[config.mk]
export PLATFORM = ihp-sg13g2
export DESIGN_NAME = bk_prefix_pipe
export DESIGN_NICKNAME = d
export VERILOG_FILES = /design/src/rtl/bk_prefix_pipe.sv
export SDC_FILE = /design/constraint.sdc
export NUM_CORES = 1
export LEC_CHECK = 0
export BUFFER_PORTS_ARGS = -buffer_cell sg13g2_buf_1
export CORE_UTILIZATION = 35
export CTS_CLUSTER_DIAMETER = 40
export DETAILED_ROUTE_END_ITERATION = 10
export GPL_TIMING_DRIVEN = 1
export PLACE_DENSITY = 0.56
export SLEW_MARGIN = 20
export SYNTH_ARGS = -nofsm -noshare
export SYNTH_HDL_FRONTEND = slang
export SYNTH_SLANG_ARGS = --single-unit
[constraint.sdc]
create_clock -name clk -period 1.1 [get_ports clk]
set_input_delay 0.22 -clock clk [delete_from_list [all_inputs] [get_ports clk]]
set_output_delay 0.22 -clock clk [all_outputs]
set_load 0.02 [all_outputs]
[src/rtl/bk_prefix_pipe.sv]
// rtl/bk_prefix_pipe.sv - three-stage elastic Brent-Kung carry prefix network
module bk_prefix_pipe #(
  parameter int WIDTH = 4
) (
  input  logic             clk,
  input  logic             rst,
  input  logic             in_valid,
  output logic             in_ready,
  input  logic [WIDTH-1:0] A,
  input  logic [WIDTH-1:0] B,
  input  logic             C_in,
  output logic             out_valid,
  input  logic             out_ready,
  output logic [WIDTH:0]   P,
  output logic [WIDTH:0]   G_PREFIX
);

  // Position 0 is the carry slot, so the prefix network spans WIDTH+1 positions.
  localparam int N = WIDTH + 1;
  localparam int L = $clog2(N);

  if ((WIDTH < 2) || ((WIDTH & (WIDTH - 1)) != 0)) begin : g_width_check
    $error("bk_prefix_pipe: WIDTH must be a power of two >= 2");
  end

  logic         valid_1, valid_2, valid_3;
  logic         load_1, load_2, load_3;
  logic [N-1:0] p_1, g_1;
  logic [N-1:0] p_2, gu_2;
  logic [N-1:0] gu_nxt, gd_nxt;

  // Group propagate over the 'len' positions ending at 'hi' (range (hi-len, hi]).
  function automatic logic grp_p(input logic [N-1:0] p, input int hi, input int len);
    logic r;
    r = 1'b1;
    for (int t = 0; t < N; t++) begin
      if (t < len) begin
        r = r & p[hi-t];
      end
    end
    return r;
  endfunction

  // A stage may load when empty or when its successor drains this cycle.
  assign load_3    = !valid_3 || out_ready;
  assign load_2    = !valid_2 || load_3;
  assign load_1    = !valid_1 || load_2;
  assign in_ready  = load_1;
  assign out_valid = valid_3;

  // Up-sweep: combine pairs at doubling strides; nodes past the top position are pruned.
  always_comb begin
    gu_nxt = g_1;
    for (int l = 0; l < L; l++) begin
      for (int j = 0; j < N; j++) begin
        if ((j % (2 << l)) == ((2 << l) - 1)) begin
          gu_nxt[j] = gu_nxt[j] | (grp_p(p_1, j, 1 << l) & gu_nxt[j - (1 << l)]);
        end
      end
    end
  end

  // Down-sweep: fill the intermediate prefixes from already-complete ones.
  always_comb begin
    gd_nxt = gu_2;
    for (int l = L - 2; l >= 0; l--) begin
      for (int j = 0; j < N; j++) begin
        if (((j % (2 << l)) == ((1 << l) - 1)) && (j >= (2 << l))) begin
          gd_nxt[j] = gd_nxt[j] | (grp_p(p_2, j, 1 << l) & gd_nxt[j - (1 << l)]);
        end
      end
    end
  end

  // Valid bits advance through the pipe whenever the receiving stage loads.
  always_ff @(posedge clk or posedge rst) begin
    if (rst) begin
      valid_1 <= 1'b0;
      valid_2 <= 1'b0;
      valid_3 <= 1'b0;
    end else begin
      if (load_1) valid_1 <= in_valid;
      if (load_2) valid_2 <= valid_1;
      if (load_3) valid_3 <= valid_2;
    end
  end

  // Stage 1: per-position propagate and generate, carry-in in slot 0.
  always_ff @(posedge clk or posedge rst) begin
    if (rst) begin
      p_1 <= '0;
      g_1 <= '0;
    end else if (in_valid && load_1) begin
      p_1 <= {A ^ B, 1'b0};
      g_1 <= {A & B, C_in};
    end
  end

  // Stage 2: register the up-sweep partial generates alongside the raw propagates.
  always_ff @(posedge clk or posedge rst) begin
    if (rst) begin
      p_2  <= '0;
      gu_2 <= '0;
    end else if (valid_1 && load_2) begin
      p_2  <= p_1;
      gu_2 <= gu_nxt;
    end
  end

  // Stage 3: completed prefixes and propagates drive the outputs straight from flops.
  always_ff @(posedge clk or posedge rst) begin
    if (rst) begin
      P        <= '0;
      G_PREFIX <= '0;
    end else if (valid_2 && load_3) begin
      P        <= p_2;
      G_PREFIX <= gd_nxt;
    end
  end

endmodule
==> results of run 1 <==
[final timing paths]
| kind | end | depth (start not counted) | slack (ns) |
|---|---|---|---|
| setup / recovery | in_ready | 4 | 0.04 |
| hold / removal | valid_1 | 2 | 0.18 |
| setup reg to reg | p_2[3] | 7 | 0.12 |
| hold reg to reg | out_valid | 1 | 0.31 |
| max in group asynchronous | gu_2[0] | 3 | 0.49 |
| min in group asynchronous | out_valid | 2 | 0.37 |
[per-stage QoR]
| step | hold slack, ns | area [µm²] | total power [µW] | setup WS, ns |
|---|---|---|---|---|
| floorplan | 0.2735 | 2279 | 2310 | 0.1538 |
| global placement | 0.2873 | 2500 | 2481 | 0.08770 |
| detailed placement | 0.2979 | 2500 | 2489 | 0.07922 |
| CTS | 0.1785 | 2645 | 3061 | 0.002747 |
| global route | 0.1645 | 2689 | 3178 | -0.01499 |
| finish | 0.1791 | 2689 | 3031 | 0.04267 |
[layout make-up]
cell class,instances,area (µm²),share of cell area
clock buffers,9,130.6,0.04858
clock inverters,2,10.89,0.004049
inverters,3,16.33,0.006073
multi-input cells,53,751.2,0.2794
flip-flops and latches,30,1473,0.5479
tie cells,1,7.258,0.002699
repair buffers,36,299.4,0.1113
[cells by family after synthesis]
family | count (synthesis)
compound gates | 6
xor+xnor | 4
buf+inv | 7
flops | 30
mux | 26
other cells | 1
simple gates | 17
[worst max-delay path, delay by kind of cell, from the launching register on]
kind / cells / cell delay, ns
buffers and inverters: 2 / 0.18
flip-flops: 1 / 0.19
AND/OR/NAND/NOR: 2 / 0.25
[state kept, by name, summed over array words and instances (netlist names)]
name and count:
valid_2 1, p_1 4, gu_2 5, P 4
valid_1 1, g_1 5, out_valid 1, G_PREFIX 5
p_2 4
[cell usage after synthesis (all sizes together), types with 2 or more instances]
cell | instances | area, µm²
a21o | 3 | 38.10
and2 | 5 | 45.36
buf | 4 | 38.10
dfrbpq | 30 | 1470
inv | 3 | 16.33
mux2 | 26 | 471.7
nand2 | 4 | 29.03
nand2b | 4 | 36.29
o21ai | 2 | 18.14
xor2 | 4 | 58.06
[layer usage]
| metal | vias to the layer above | track usage | share of wire |
|---|---|---|---|
| Metal1 | 417 | - | - |
| Metal2 | 312 | 0.09524 | 0.55 |
| Metal3 | 0 | 0.06315 | 0.45 |
| Metal4 | 0 | 0 | 0 |
| Metal5 | - | 0 | 0 |
[power by group]
part	switching [µW]	internal, µW
clock network	257	304
registers	108	1860
logic	228	271
total	592	2440
[repair_timing]
action,4_1_cts,5_1_grt
resized for setup,2,4
endpoints found under the setup margin,1,1
hold buffers,0,0
pin swaps,0,1
setup buffers,0,3
gates cloned,0,0
==> impl_results.md, run 1 <==
* NumNets Final at 147
* Critical path origin: out_valid
* Critical path arrival at 0.84 ns
* Non-Filler Instances at 134
* Layout area overhead at 17.99%
* Clk pin slew, worst setup/hold paths at 0.04 ns
* Largest family of logic cells by synthesized area: multiplexers
* Io pins at 25
* Die Ht at 115.7 µm
* Fill cell count at 371
* Critical Path RT at 0.88 ns
* Clock sinks at 30
* Final wirelength at 3306 µm
* Vias in the first global route at 843
* Most used DFF post-synth: dfrbpq_1
* Final hold vios at 0
* Wire per inst at 24.67 µm
* Mux contribution to synthesized area at 0.2070
* TritonCTS clock tree: built
* Diodes inserted at 0
* Clk Latency, worst-skew pair at 0.22 ns
* Mean Syn Cell Area at 25.04 µm²
* Worst slew margin at 0.9173
* Slew Viols, Final at 0
* CP Max Fanout at 3
* Simple-gate share of the synthesized area at 0.06608
* DRT iter0 DRCs at 39
* Setup crit start kind: flip-flop
* Cell area after synthesis at 0.002279 mm²
* Post-synthesis compound-gate area fraction at 0.02944
* PwrDens at 1127 mW/mm²
* Status: completed
* Mapped Cells at 91
* Post-DP HPWL at 2532 µm
* Ys Warns at 1
* Pin count of the biggest net entering global routing at 9
* Placed cells at 120
* Die width at 115.7 µm
* Most frequent cells in the layout: buf_1 (31), dfrbpq_1 (28), mux2_1 (26), buf_4 (9)
* DRT Pass-1 Iters at 3
* Tcrit/Tclk final at 0.9612
* Gr ovfl total at 0
* Vias post-DR at 729
* Row count at 20
* Worst-Margin Slew at 0.2075 ns
* Setup TNS Final at 0 ns
* DRC errors left at 0
* Post-synthesis sequential area ratio at 0.6449
* I/O Buffers at 23
* Worst Clk Skew at 0.004125 ns
* Tap Count at 0
* Final ANT Viol Nets at 0
* Core area at 0.006060 mm²
* First-pass GRT wire length at 5421 µm
* Die Area at 0.01338 mm²
* Initial antenna violation count at 0
* Commonest non-fill, non-tap cell in the layout: buf_1
* Slowest cell on the critical path: dfrbpq_2
* Setup Crit Path Kind: flip-flop to primary output
* Min Clock Period, post-route at 1.057 ns
* Global Route Usage Sum at 0.03859
* WL Metal2 at 1807 µm
* Crit Reg-Reg Startpoint: out_valid
* Share of cells above drive strength 1 at 0.1343
* Initial Util at 0.3760
* CTS buffer count at 9
* CTS H-tree lvls at 3
* Crit path cell chain: nand3b_1 > buf_2 > or2_2 > buf_8
* CP endpoint kind: primary output
* GP Congestion at 0.4727
* LEAKAGE at 0.2238 µW
* Fin util at 0.4437
* Final setup viols at 0
* Metal3 wire length at 1498 µm
* Worst VDD drop at 6.922 mV
* Unrepaired setup endpoints after global routing: yes
* Longest Clk Path Bufs at 2
* Fmax at 0.9458 GHz
* Metal4 wire length at 0 µm
* FF+latch count, synth at 30
* Root buf cell: buf_4
* Max-fanout violation count at 0
* Max Cap Violations at 0
* Hold path start: in_valid
* Post-synthesis xor/xnor area fraction at 0.02548
* Syn Nets at 104
* Netlist cell types at 18
* Via density at 5.440
* HP Class: input port to flip-flop
* Slowest stage delay, CP at 0.19 ns
(Power assumes the default switching activity.)
==> inputs of run 2 (changes only) <==
- CORE_MARGIN: default -> 20
- SKIP_CTS_REPAIR_TIMING: default -> 1
==> run 2 against run 1 <==
Register-to-register slack got worse by 0.06 ns; largest cell class unchanged; critical path depth unchanged; critical endpoint unchanged; first-iteration DRC count decreased by 21%; combinational power about the same; clock power decreased by 1%; global-route usage decreased by 0.20 points; sequential power about the same; final area increased by 0.94%.
==> impl_results.md, run 2 (synthesized netlist as in run 1, its figures left out) <==
* Top Metal Used: Metal4
* NumNets Final at 151
* Max-fanout violation count at 0
* Final setup viols at 0
* I/O Buffers at 23
* Register area at 0.001473 mm²
* Crit Reg-Reg Startpoint: out_valid
* Final ANT Viol Nets at 0
* CTS H-tree lvls at 3
* Hold path start: in_valid
* DRC errors left at 0
* Via density at 5.261
* Clk pin slew, worst setup/hold paths at 0.04 ns
* Cell area after layout at 0.002714 mm²
* Die Area at 0.01457 mm²
* Most frequent cells in the layout: buf_1 (35), dfrbpq_1 (28), mux2_1 (26), buf_4 (9)
* Vias in the first global route at 832
* Clock power share at 0.183
* Placed cells at 120
* Post-DP HPWL at 2555 µm
* Commonest non-fill, non-tap cell in the layout: buf_1
* Hold Crit Depth at 2
* LEAKAGE at 0.2249 µW
* Worst Hold Endpoint: valid_1
* Setup crit start kind: flip-flop
* Critical Path RT at 0.88 ns
* DRT Pass-1 Iters at 3
* Longest Clk Path Bufs at 2
* Initial Util at 0.3760
* Fmax at 0.9391 GHz
* Initial antenna violation count at 0
* Fill cell count at 357
* CP endpoint kind: primary output
* Worst VDD drop at 4.567 mV
* Unrepaired setup endpoints after global routing: yes
* Metal4 wire length at 18 µm
* PwrDens at 1115 mW/mm²
* CP Max Fanout at 2
* GP Congestion at 0.4733
* Diodes inserted at 0
* Clk Latency, worst-skew pair at 0.21 ns
* Reg2Reg Depth at 7
* Worst R2R End: p_2[1]
* Share of cells above drive strength 1 at 0.1232
* Pin count of the biggest net entering global routing at 9
* HP Class: input port to flip-flop
* Tap Count at 0
* Metal3 wire length at 1515 µm
* Logic pwr share at 0.166
* Worst slew margin at 0.9254
* Multi-input combinational cell area at 747.5 µm²
* Switching share of power at 0.1929
* Post-place instance area at 0.002500 mm²
* Worst-Margin Slew at 0.1870 ns
* Final hold vios at 0
* DRT iter0 DRCs at 31
* Sequential Power Share at 0.651
* Die width at 120.7 µm
* Global Route Usage Sum at 0.03659
* Min Clock Period, post-route at 1.065 ns
* Worst reg-to-reg setup slack at 0.06 ns
* Largest registers: G_PREFIX x5, g_1 x5, gu_2 x5
* Die Ht at 120.7 µm
* NetSw at 583.8 µW
* Worst Clk Skew at 0.002819 ns
* Gr ovfl total at 0
* Worst-case hold slack at 0.1796 ns
* WL Metal2 at 1818 µm
* Row count at 20
* Tcrit/Tclk final at 0.9680
* Clock sinks at 30
* Pint at 2442 µW
* Setup TNS Final at 0 ns
* Wire per inst at 24.29 µm
* TritonCTS clock tree: built
* Root buf cell: buf_4
* Io pins at 25
* Status: completed
* Slew Viols, Final at 0
* Critical path arrival at 0.84 ns
* Max Cap Violations at 0
* First-pass GRT wire length at 5385 µm
* Setup Crit Path Kind: flip-flop to primary output
* Final wirelength at 3352 µm
* Non-Filler Instances at 138
* Core area at 0.006060 mm²
* Layout area overhead at 19.11%
* Vias post-DR at 726
* CTS buffer count at 9
## run 2: cell types whose count changed in the layout (fill, tap and decap cells not counted)
cell,previous run,this run
nand2_2,1,0
buf_1,31,35
nand2_1,3,4
## run 2: per-stage QoR
step	setup WS, ns	power, µW	util
floorplan	0.1538	2310	-
global placement	0.08758	2485	0.4126
detailed placement	0.06805	2491	0.4126
CTS	-0.03649	3051	0.4359
global route	-0.03437	3185	0.4479
finish	0.03517	3026	0.4479
## run 2: cell type report
type / count / area share
Clock buffer: 9 / 0.04813
Clock inverter: 2 / 0.004011
Inverter: 3 / 0.006016
Multi-Input combinational cell: 53 / 0.2754
Sequential cell: 30 / 0.5428
Tie cell: 1 / 0.002674
Timing Repair Buffer: 40 / 0.1210
## run 2: worst max path at each step
stage / startpoint / endpoint / slack [ns]
after floorplan: rst / G_PREFIX[0] / 0.15
final: out_valid / in_ready / 0.04
after global placement: out_ready / p_2[3] / 0.09
after detailed placement: out_ready / g_1[1] / 0.07
after CTS: out_valid / in_ready / -0.04
after global routing: out_valid / p_2[2] / -0.03
## run 2: power by group through the flow
stage | combinational (µW) | clock [µW] | sequential (µW)
3_3_place_gp | 501 | 0 | 1980
4_1_cts | 503 | 572 | 1980
3_5_place_dp | 500 | 0 | 1990
6_report | 502 | 555 | 1970
2_1_floorplan | 264 | 0 | 2050
5_1_grt | 555 | 629 | 2000
## run 2: per-layer routing
| metal | up-vias | track usage |
|---|---|---|
| Metal1 | 424 | - |
| Metal2 | 300 | 0.09157 |
| Metal3 | 2 | 0.05879 |
| Metal4 | 0 | 0 |
| Metal5 | - | 0 |
## run 2: critical path, stage by stage, from the launching register on
cell and delay [ns]:
dfrbpq_2 0.19, nand3b_1 0.11, buf_2 0.10, or2_2 0.14, buf_8 0.08
==> inputs of run 3 (changes only) <==
- GPL_ROUTABILITY_DRIVEN: default -> 0
- SETUP_SLACK_MARGIN: default -> 0.2
==> run 3 against run 2 <==
The run now ends with negative setup slack unresolved; non-clock buffer count down 4; global-route usage fell by 0.050 points; clock power up 11%; final area grew 1.0%; flip-flop and latch count did not move; core utilization grew 0.45 points; sequential power is essentially flat; register-to-register slack improved by 0.12 ns; count of clock-buffer cells in the layout is 5 higher; critical endpoint unchanged.
==> impl_results.md, run 3 (synthesized netlist as in run 1, its figures left out) <==
* HP Class: input port to flip-flop
* Initial Util at 0.3760
* Worst VDD drop at 8.294 mV
* Critical Path RT at 0.88 ns
* Die Ht at 120.7 µm
* Setup TNS Final at -0.006853 ns
* Setup Crit Path Kind: flip-flop to primary output
* Final ANT Viol Nets at 0
* Most frequent cells in the layout: buf_1 (34), dfrbpq_1 (28), mux2_1 (26), buf_4 (9), and2_1 (5)
* Worst reg-to-reg setup slack at 0.18 ns
* Max-fanout violation count at 0
* Share of cells above drive strength 1 at 0.1439
* Vias post-DR at 751
* Root buf cell: buf_4
* Setup crit start kind: flip-flop
* Tcrit/Tclk final at 1.006
* Failing checks: negative setup slack
* Worst R2R End: p_1[3]
* Placed cells at 120
* Commonest non-fill, non-tap cell in the layout: buf_1
* Die width at 120.7 µm
* CTS H-tree lvls at 3
* LEAKAGE at 0.2218 µW
* NumNets Final at 147
* Min Clock Period, post-route at 1.107 ns
* Hold Crit Depth at 2
* Vias in the first global route at 845
* DP Worst Slack at 0.03146 ns
* Worst-case hold slack at 0.1776 ns
* PwrDens at 1129 mW/mm²
* Diodes inserted at 0
* Unrepaired setup endpoints after global routing: yes
* Max Cap Violations at 0
* Tap Count at 0
* Wire per inst at 23.78 µm
* Layout area overhead at 20.30%
* CTS buffer count at 9
* Non-Filler Instances at 139
* DRT Pass-1 Iters at 4
* Reg2Reg Depth at 4
* Fill cell count at 368
* Final hold vios at 0
* Die Area at 0.01457 mm²
* DRT iter0 DRCs at 22
* Final wirelength at 3305 µm
* Fmax at 0.9035 GHz
* Global Route Usage Sum at 0.03609
* Final setup viols at 1
* I/O Buffers at 23
* Gr ovfl total at 0
* Core area at 0.006060 mm²
* Io pins at 25
* TritonCTS clock tree: built
* Post-DP HPWL at 2515 µm
* Crit Reg-Reg Startpoint: valid_2
* Status: complete, but fails checks
* DRC errors left at 0
* Worst slew margin at 0.9117
* Initial antenna violation count at 0
* Clk Latency, worst-skew pair at 0.22 ns
* CP Max Fanout at 3
* Pin count of the biggest net entering global routing at 9
* Multi-input combinational cell area at 747.5 µm²
* Register area at 0.001473 mm²
* First-pass GRT wire length at 5378 µm
* Clk pin slew, worst setup/hold paths at 0.04 ns
* Clock sinks at 30
* Via density at 5.403
* Longest Clk Path Bufs at 2
* Slew Viols, Final at 0
* Worst Clk Skew at 0.004878 ns
* CP endpoint kind: primary output
* Largest registers: G_PREFIX x5, g_1 x5, gu_2 x5
* Worst Hold Endpoint: valid_1
* Row count at 20
* Final worst slack at -0.006853 ns
* Hold path start: in_valid
* Critical path arrival at 0.89 ns
* Worst-Margin Slew at 0.2213 ns
run 3: changes by cell type in the layout (fill, tap and decap cells not counted):
cell,previous run,this run
buf_1,35,34
buf_2,3,4
buf_8,2,3
inv_1,5,4
inv_2,0,1
run 3: critical path: stages, from the launching register on:
cell      delay [ns]
dfrbpq_2        0.19
nand3b_1        0.14
buf_2           0.12
or2_2           0.14
buf_8           0.08
run 3: stage by stage:
step	total power [µW]	util	cell area (µm²)
2_1_floorplan	2311	-	2283
3_3_place_gp	2486	0.4126	2500
3_5_place_dp	2492	0.4126	2500
4_1_cts	3120	0.4419	2678
5_1_grt	3243	0.4524	2742
6_report	3095	0.4524	2742
run 3: final cells by class:
| class | instances | share of cell area |
|---|---|---|
| Timing Repair Buffer | 36 | 0.1158 |
| Clock buffer | 14 | 0.06089 |
| Clock inverter | 2 | 0.003971 |
| Sequential cell | 30 | 0.5374 |
| Inverter | 3 | 0.006618 |
| Tie cell | 1 | 0.002647 |
| Multi-Input combinational cell | 53 | 0.2727 |
run 3: metal layers:
metal   part of all wire  up-vias  wire length (µm)  GRT usage
Metal3              0.46        0              1519    0.05404
Metal1                 -      418                 -          -
Metal5                 0        -                 0          0
Metal2              0.54      333              1786    0.09555
Metal4                 0        0                 0          0
run 3: worst max-delay path by stage:
stage | startpoint | endpoint | slack, ns | cells after the start
finish | valid_2 | in_ready | -0.007 | 4
global route | valid_2 | in_ready | -0.08 | 4
CTS | valid_2 | in_ready | -0.06 | 4
detailed placement | out_ready | p_1[2] | 0.03 | 5
global placement | out_ready | g_1[1] | 0.07 | 5
floorplan | out_ready | g_1[2] | 0.18 | 4
run 3: power by group:
part           internal [µW]  switching (µW)
combinational            279             227
sequential              1860             109
clock                    355             261
